$ cat src/rtl/icache_direct.sv
// icache_direct: direct-mapped, read-only instruction cache with one-word lines.
// Hits are answered combinationally. A miss starts a single-word fill through
// the controller's iREN/iwait handshake, and the fetch is then retried.
// Optional feature macro: ICACHE_STATS_EN adds saturating hit and miss counters.
// Without the macro, hit_count and miss_count are tied to 0.
module icache_direct #(
  parameter int SETS = 16
) (
  input  logic        CLK,
  input  logic        nRST,
  input  logic        imemREN,
  input  logic [31:0] imemaddr,
  input  logic        iflush,
  output logic        ihit,
  output logic [31:0] imemload,
  output logic        iREN,
  output logic [31:0] iaddr,
  input  logic        iwait,
  input  logic [31:0] iload,
  output logic [31:0] hit_count,
  output logic [31:0] miss_count
);
  localparam int IW = $clog2(SETS);
  localparam int TW = 30 - IW;

  typedef enum logic {IDLE, FILL} state_t;

  state_t          state;
  logic [SETS-1:0] valid;
  logic [TW-1:0]   tags [SETS];
  logic [31:0]     data [SETS];
  logic [29:0]     fill_addr;

  logic [TW-1:0]   req_tag;
  logic [IW-1:0]   req_idx;
  logic [TW-1:0]   fill_tag;
  logic [IW-1:0]   fill_idx;
  logic            lookup_hit;
  logic            miss_start;
  logic            fill_done;
  logic            unused_addr_lsb;

  assign req_tag  = imemaddr[31:IW+2];
  assign req_idx  = imemaddr[IW+1:2];
  assign fill_tag = fill_addr[29:IW];
  assign fill_idx = fill_addr[IW-1:0];

  // Byte offset within the word carries no information for a word fetch.
  assign unused_addr_lsb = ^imemaddr[1:0];

  assign lookup_hit = imemREN && valid[req_idx] && (tags[req_idx] == req_tag);
  assign miss_start = (state == IDLE) && imemREN && !lookup_hit;
  assign fill_done  = (state == FILL) && !iwait;

  // Fetch-side responses: only IDLE can answer; FILL never reports a hit.
  assign ihit     = (state == IDLE) && lookup_hit;
  assign imemload = ihit ? data[req_idx] : 32'h0;

  // Fill request follows the state register directly, so it cannot glitch.
  assign iREN  = (state == FILL);
  assign iaddr = iREN ? {fill_addr, 2'b00} : 32'h0;

  // Controller: latch the missing word address and hold it for the whole fill.
  always_ff @(posedge CLK) begin
    if (!nRST) begin
      state     <= IDLE;
      fill_addr <= '0;
    end else begin
      case (state)
        IDLE: if (miss_start) begin
          state     <= FILL;
          fill_addr <= imemaddr[31:2];
        end
        FILL: if (!iwait) state <= IDLE;
        default: state <= IDLE;
      endcase
    end
  end

  // Valid bits: flush wins over a fill landing in the same cycle.
  always_ff @(posedge CLK) begin
    if (!nRST)          valid <= '0;
    else if (iflush)    valid <= '0;
    else if (fill_done) valid[fill_idx] <= 1'b1;
  end

  // Tag/data store: written on fill completion; a discarded fill leaves the line invalid.
  always_ff @(posedge CLK) begin
    if (nRST && fill_done) begin
      tags[fill_idx] <= fill_tag;
      data[fill_idx] <= iload;
    end
  end

`ifdef ICACHE_STATS_EN
  logic [31:0] hit_q;
  logic [31:0] miss_q;

  // Saturating event counters; flush leaves them alone.
  always_ff @(posedge CLK) begin
    if (!nRST) begin
      hit_q  <= '0;
      miss_q <= '0;
    end else begin
      if (ihit && (hit_q != 32'hFFFF_FFFF))        hit_q  <= hit_q + 32'd1;
      if (miss_start && (miss_q != 32'hFFFF_FFFF)) miss_q <= miss_q + 32'd1;
    end
  end

  assign hit_count  = hit_q;
  assign miss_count = miss_q;
`else
  assign hit_count  = 32'h0;
  assign miss_count = 32'h0;
`endif

endmodule

$ cat config.mk
export PLATFORM = asap7
export DESIGN_NAME = icache_direct
export DESIGN_NICKNAME = d
export VERILOG_FILES = /design/src/rtl/icache_direct.sv
export SDC_FILE = /design/constraint.sdc
export NUM_CORES = 1
export LEC_CHECK = 0
export BUFFER_PORTS_ARGS = -buffer_cell BUFx2_ASAP7_75t_R
export CAP_MARGIN = 25
export CORE_ASPECT_RATIO = 2
export CORE_UTILIZATION = 33
export CORNER = WC
export CTS_CLUSTER_DIAMETER = 10
export DETAILED_ROUTE_END_ITERATION = 10
export GPL_TIMING_DRIVEN = 0
export HOLD_SLACK_MARGIN = 12.0
export PLACE_DENSITY_LB_ADDON = 0.1
export REMOVE_ABC_BUFFERS = 1
export SLEW_MARGIN = 20
export SYNTH_ARGS = -nofsm -noshare
export SYNTH_HDL_FRONTEND = slang
export SYNTH_SLANG_ARGS = --single-unit
$ cat constraint.sdc
# times in ps, capacitances in fF
create_clock -name CLK -period 720 [get_ports CLK]
set_clock_uncertainty 10 [all_clocks]
set_input_delay 72 -clock CLK [delete_from_list [all_inputs] [get_ports CLK]]
set_output_delay 72 -clock CLK [all_outputs]
set_load 2 [all_outputs]
==> flow_summary.json, run 1 <==
{
  "slew_viol_final": 0,
  "nets": 5991,
  "drc": 0,
  "rows": 239,
  "area_growth_pct": 17.3,
  "cellLeakagePower_nw": 11600,
  "hold_violations": 0,
  "wire_per_inst_microns": 3.42,
  "postRouteAntennaNets": 0,
  "cts_made_buffers": 53,
  "ctsHtreeMaxLevel": 2,
  "start_util": 0.332,
  "drt_iter0_markers": 931,
  "cts_sinks": 975,
  "ys.warnings.count": 1,
  "powerDensity_mw_per_mm2": 4390,
  "crit_type": "in2out",
  "period_share": 1.26,
  "cts-root-buf": "BUFx16f",
  "layout.cells.most_common_list": "DFFHQNx1 (972), AO21x1 (767), NAND2x1 (719), OA21x2 (454), INVx1 (431)",
  "cts_tree": "done",
  "violations": "setup timing",
  "min_path_cells": 3,
  "critical_path.startpoint": "imemaddr[5]",
  "run_status": "complete, but fails checks",
  "min_from": "iload[18]",
  "rr_worst_depth": 22,
  "viasPerCell": 7.93,
  "coreArea_sq_mm": 0.00209,
  "ys_seq_area_frac": 0.410,
  "worst_pin_slew_ps": 252,
  "grt_max_degree": 58,
  "ys_seq_elements": 975,
  "slew_headroom": 0.213,
  "mostFrequentLayoutCell": "DFFHQNx1",
  "drt_pass1_iterations": 5,
  "hold_path.class": "in2reg",
  "ir_drop_mv": 3.31,
  "grtUsageTotal": 0.111,
  "antenna_cells": 0,
  "path_clk_slew_ps": 25,
  "die_height_microns": 66.8,
  "m4_length_microns": 1290,
  "hold_end": "data[15][18]$_DFFE_PP_",
  "path_max_fanout": 29,
  "critPathCaptureType": "output pin",
  "cp.arrival_ps": 826,
  "cts_buffer_depth": 3,
  "rsz0062_at_grt": "true",
  "max_freq_mhz": 1100,
  "r2r-start": "tags[5][8]$_DFFE_PP_",
  "required_ps": 638,
  "clk_latency_ps": 135,
  "num-fill-cells": 10066,
  "syn_area_sq_um": 694,
  "placed_cells": 6188,
  "avgSynthCellArea_sq_um": 0.124,
  "drive_gt1_frac": 0.344,
  "vias": 52046,
  "wl_microns": 22400,
  "place.gp.congestion": 0.549,
  "hpwl_microns": 14900,
  "finalSetupViolCount": 64,
  "worstReg2RegEnd": "fill_addr[28]$_SDFFE_PN0P_",
  "die_area_sq_mm": 0.00230,
  "syn_inst": 5581,
  "wl_m3_microns": 12200,
  "wl_m2_microns": 8450,
  "fin_cells": 6564,
  "power_mw": 3.57,
  "post-route-min-period_ps": 908,
  "grt_first_pass_wirelength_microns": 30700,
  "drv_cap": 0,
  "io_buffer_count": 130,
  "io_pins": 199,
  "grt_pass1_vias": 44618,
  "die_w_microns": 34.4,
  "start_kind": "primary input",
  "fin_ws_ps": -188,
  "ys_types": 42,
  "overflow": 0,
  "r2r_setup_slack_ps": -107
}
[layout make-up]
class	count	area (sq um)	area share
Tie cell	66	2.89	0.00355
Multi-Input combinational cell	3573	350	0.430
Sequential cell	975	284	0.349
Clock inverter	7	0.612	0.000753
Timing Repair Buffer	812	109	0.134
Inverter	438	20.2	0.0249
Clock buffer	92	28.6	0.0352
Tap cell	598	17.4	0.0214
Timing Repair inverter	3	0.350	0.000430
[worst max path at each step]
stage / to / depth (start not counted)
final: imemload[18] / 14
after global routing: imemload[18] / 12
after CTS: imemload[18] / 12
after detailed placement: fill_addr[26]$_SDFFE_PN0P_ / 21
after global placement: fill_addr[26]$_SDFFE_PN0P_ / 10
after floorplan: tags[4][10]$_DFFE_PP_ / 4
[where the power goes]
group,total [mW],switching [mW],internal (mW)
Combinational,0.724,0.315,0.401
Sequential,1.69,0.0990,1.59
Clock,1.15,0.466,0.689
[Yosys cell counts, drive strengths merged]
library cell    n  area, sq um
OA31            3        0.656
AND3          312         27.3
AOI21          23         2.68
OA211         397         46.3
AND2          147         12.9
AO22           17         2.23
OR2            25         2.19
XNOR2           5        0.802
OR3           125         10.9
NOR3           12         1.92
DFFHQN        975          284
TIELO           1       0.0437
AO31            2        0.467
AND5           41         4.96
INV           438         19.2
AO21          770         67.4
OR5             1        0.117
OAI21          13         1.52
AO221           1        0.146
OA21          454         46.3
AO32           33         3.85
AOI22          16         2.33
OA33           13         1.90
AOI211         11         1.92
NAND3           7         1.12
OA221           1        0.233
XOR2            3        0.481
AO211          31         7.23
NAND2         729         63.8
NOR2          357         31.2
BUF           595         44.8
AO33            2        0.292
OR4            13         1.33
AND4            8        0.831
[sequential cells by signal, indices dropped and copies added, names as in the netlist]
| register | flops |
|---|---|
| data | 512 |
| tags | 416 |
| fill_addr | 30 |
| valid | 16 |
| iREN | 1 |
[worst max-delay path, cell delays in order]
cell     delay (ps)
BUFx6f           31
BUFx16f          51
BUFx16f          51
NAND2x2          52
OA33x2           71
AND2x2           35
XNOR2x2          51
AND3x1           49
AND5x2           69
AND5x2           76
BUFx6f           45
BUFx6f           31
OA21x2           39
BUFx6f           28
[logic make-up after synthesis]
family,share of synthesized area
buffers and inverters,0.0923
flip-flops,0.410
AND/OR/NAND/NOR,0.229
XOR/XNOR,0.00185
other,0.0000631
AO/OA/AOI/OAI,0.267
[metal layers]
| metal | share of wire | global-route usage |
|---|---|---|
| M3 | 0.55 | 0.258 |
| M5 | 0.020 | 0.0168 |
| M6 | 0 | 0 |
| M2 | 0.38 | 0.242 |
| M7 | 0 | 0 |
| M4 | 0.058 | 0.0155 |
[what timing repair did]
| item | CTS | global route |
|---|---|---|
| gates resized for setup | 202 | 70 |
| pin swaps | 46 | 40 |
| hold endpoints to repair | 545 | 0 |
| setup buffers | 57 | 56 |
| endpoints found under the setup margin | 298 | 107 |
| cloned | 29 | 7 |
| hold buffers | 136 | 0 |
[per-stage QoR]
| step | setup WS, ps | util | cell area, sq um | TNS [ps] | hold slack (ps) |
|---|---|---|---|---|---|
| floorplan | -692 | - | 652 | -425874 | 64.3 |
| global placement | -4493 | 0.325 | 679 | -1552310 | 68.0 |
| detailed placement | -480 | 0.356 | 744 | -37790 | 68.4 |
| CTS | -184 | 0.386 | 805 | -6319 | 12.3 |
| global route | -191 | 0.390 | 814 | -9995 | 19.0 |
| finish | -188 | 0.390 | 814 | -10044 | 29.9 |
Power figures use the tool's default switching activity.
==> run 2: changes to the inputs <==
--- a/config.mk
+++ b/config.mk
@@ -14,7 +14,7 @@
 export DETAILED_ROUTE_END_ITERATION = 10
 export GPL_TIMING_DRIVEN = 0
 export HOLD_SLACK_MARGIN = 12.0
-export PLACE_DENSITY_LB_ADDON = 0.1
+export PLACE_DENSITY = 0.52
 export REMOVE_ABC_BUFFERS = 1
 export SLEW_MARGIN = 20
 export SYNTH_ARGS = -nofsm -noshare
==> flow_summary.json, run 2 (same netlist as run 1, synthesis figures left out) <==
{
  "placed_cells": 6174,
  "critPathBufInv": 8,
  "coreArea_sq_mm": 0.00209,
  "hold_ws_ps": 28.0,
  "drt_pass1_iterations": 4,
  "fin_ws_ps": -209,
  "overflow": 0,
  "fin_cells": 6532,
  "grtUsageTotal": 0.107,
  "nets": 5961,
  "cpMaxStageDelayCell": "AND5x2",
  "vias": 52830,
  "io_buffer_count": 130,
  "cp.arrival_ps": 847,
  "slew_headroom": 0.373,
  "cts_sinks": 975,
  "path_max_fanout": 8,
  "start_kind": "primary input",
  "drt_iter0_markers": 860,
  "reg_top3": "data x512, tags x416, fill_addr x30",
  "drc": 0,
  "clk_latency_ps": 132,
  "antenna_cells": 0,
  "cts_made_buffers": 52,
  "area_growth_pct": 16.1,
  "intPower_mw": 2.64,
  "cp_top_family": "simple AND/OR/NAND/NOR gates",
  "mostFrequentLayoutCell": "DFFHQNx1",
  "die_height_microns": 66.8,
  "max_stage_delay_ps": 74,
  "hold_violations": 0,
  "power_switching_share": 0.248,
  "drv_cap": 0,
  "postLayoutCoreUtil": 0.386,
  "largest-register": "data",
  "rsz0062_at_grt": "true",
  "hold_path.class": "in2reg",
  "die_area_sq_mm": 0.00230,
  "postRouteAntennaNets": 0,
  "rows": 239,
  "place.gp.congestion": 0.560,
  "num-fill-cells": 9759,
  "required_ps": 638,
  "cts-root-buf": "BUFx16f",
  "violations": "setup timing",
  "largest_register_ffs": 512,
  "cellLeakagePower_nw": 11400,
  "max_freq_mhz": 1080,
  "drive_gt1_frac": 0.338,
  "ctsHtreeMaxLevel": 2,
  "powerDensity_mw_per_mm2": 4370,
  "post-route-min-period_ps": 929,
  "wire_per_inst_microns": 3.28,
  "wl_microns": 21400,
  "crit_type": "in2out",
  "postLayoutCellArea_sq_um": 806,
  "path_cells": "BUFx16f -> BUFx16f -> BUFx24 -> BUFx24 -> BUFx12f -> AND2x6 -> OA211x2 -> AO21x1 -> OR3x1 -> NAND3x1 -> OA211x2 -> AND5x2 -> AND5x2 -> BUFx12f -> BUFx2 -> OA21x2 -> BUFx3",
  "slew_viol_final": 0,
  "pwr-share-clk": 0.317,
  "cts_tree": "done",
  "run_status": "complete, but fails checks",
  "switching_power_mw": 0.872,
  "cts_buffer_depth": 3,
  "ir_drop_mv": 2.86,
  "finalSetupViolCount": 62,
  "hpwl_microns": 14100,
  "grt_max_degree": 60,
  "grt_first_pass_wirelength_microns": 29900,
  "die_w_microns": 34.4,
  "period_share": 1.29,
  "layout.cells.most_common_list": "DFFHQNx1 (972), AO21x1 (767), NAND2x1 (722), OA21x2 (454), INVx1 (432)",
  "viasPerCell": 8.09,
  "critPathCaptureType": "output pin",
  "io_pins": 199,
  "start_util": 0.332,
  "worst_pin_slew_ps": 201,
  "grt_pass1_vias": 45209,
  "placed_cell_area_sq_um": 741,
  "path_clk_slew_ps": 23,
  "seqPwrFrac": 0.480,
  "power_frac_comb": 0.203
}
[run 2: power groups by stage]
stage / sequential, mW / combinational [mW] / clock, mW
finish: 1.69 / 0.717 / 1.12
global route: 1.70 / 0.749 / 1.16
CTS: 1.69 / 0.709 / 1.12
detailed placement: 1.73 / 0.666 / 0
global placement: 1.73 / 0.685 / 0
floorplan: 1.72 / 0.519 / 0
[run 2: layer usage]
| layer | vias up | global-route usage | routed length (microns) |
|---|---|---|---|
| M3 | 2906 | 0.243 | 11400 |
| M1 | 19316 | - | - |
| M5 | 0 | 0.0168 | 452 |
| M4 | 227 | 0.0149 | 1610 |
| M7 | - | 0 | 0 |
| M6 | 0 | 0 | 0 |
| M2 | 30381 | 0.237 | 7950 |
[run 2: layout make-up]
type,instances,area [sq um],area share
Multi-Input combinational cell,3578,349,0.433
Sequential cell,975,284,0.353
Timing Repair Buffer,779,103,0.128
Clock buffer,82,26.8,0.0333
Inverter,438,20.5,0.0255
Tap cell,598,17.4,0.0216
Tie cell,66,2.89,0.00358
Clock inverter,14,1.27,0.00157
Timing Repair inverter,2,0.233,0.000290
[run 2: metrics by stage]
step	worst slack (ps)	power, mW	TNS, ps
5_1_grt	-217	3.61	-7339
6_report	-209	3.52	-7110
3_3_place_gp	-4334	2.42	-1477170
2_1_floorplan	-692	2.24	-425874
3_5_place_dp	-607	2.40	-42100
4_1_cts	-190	3.52	-5985
[run 2: timing repair]
| action | 4_1_cts | 5_1_grt |
|---|---|---|
| hold buffers | 100 | 0 |
| gates cloned | 42 | 4 |
| endpoints found under the setup margin | 277 | 101 |
| pin swaps | 42 | 20 |
| setup buffers | 67 | 53 |
| resized for setup | 160 | 45 |
| endpoints found under the hold margin | 524 | 0 |
[run 2: path summary, 6_finish.rpt]
kind                        startpoint  slack [ps]                endpoint  cells after the start
min reg2reg      valid[1]$_SDFFE_PP0P_          71   valid[1]$_SDFFE_PP0P_                      1
max                        imemaddr[3]        -209             imemload[1]                     17
max reg2reg  fill_addr[2]$_SDFFE_PN0P_           9   tags[5][25]$_DFFE_PP_                     13
min                             iflush          28  valid[10]$_SDFFE_PP0P_                      4
[run 2: worst min-delay path: cells and delay by family]
family / cells / cell delay (ps)
simple gates: 1 / 36
buf+inv: 3 / 77
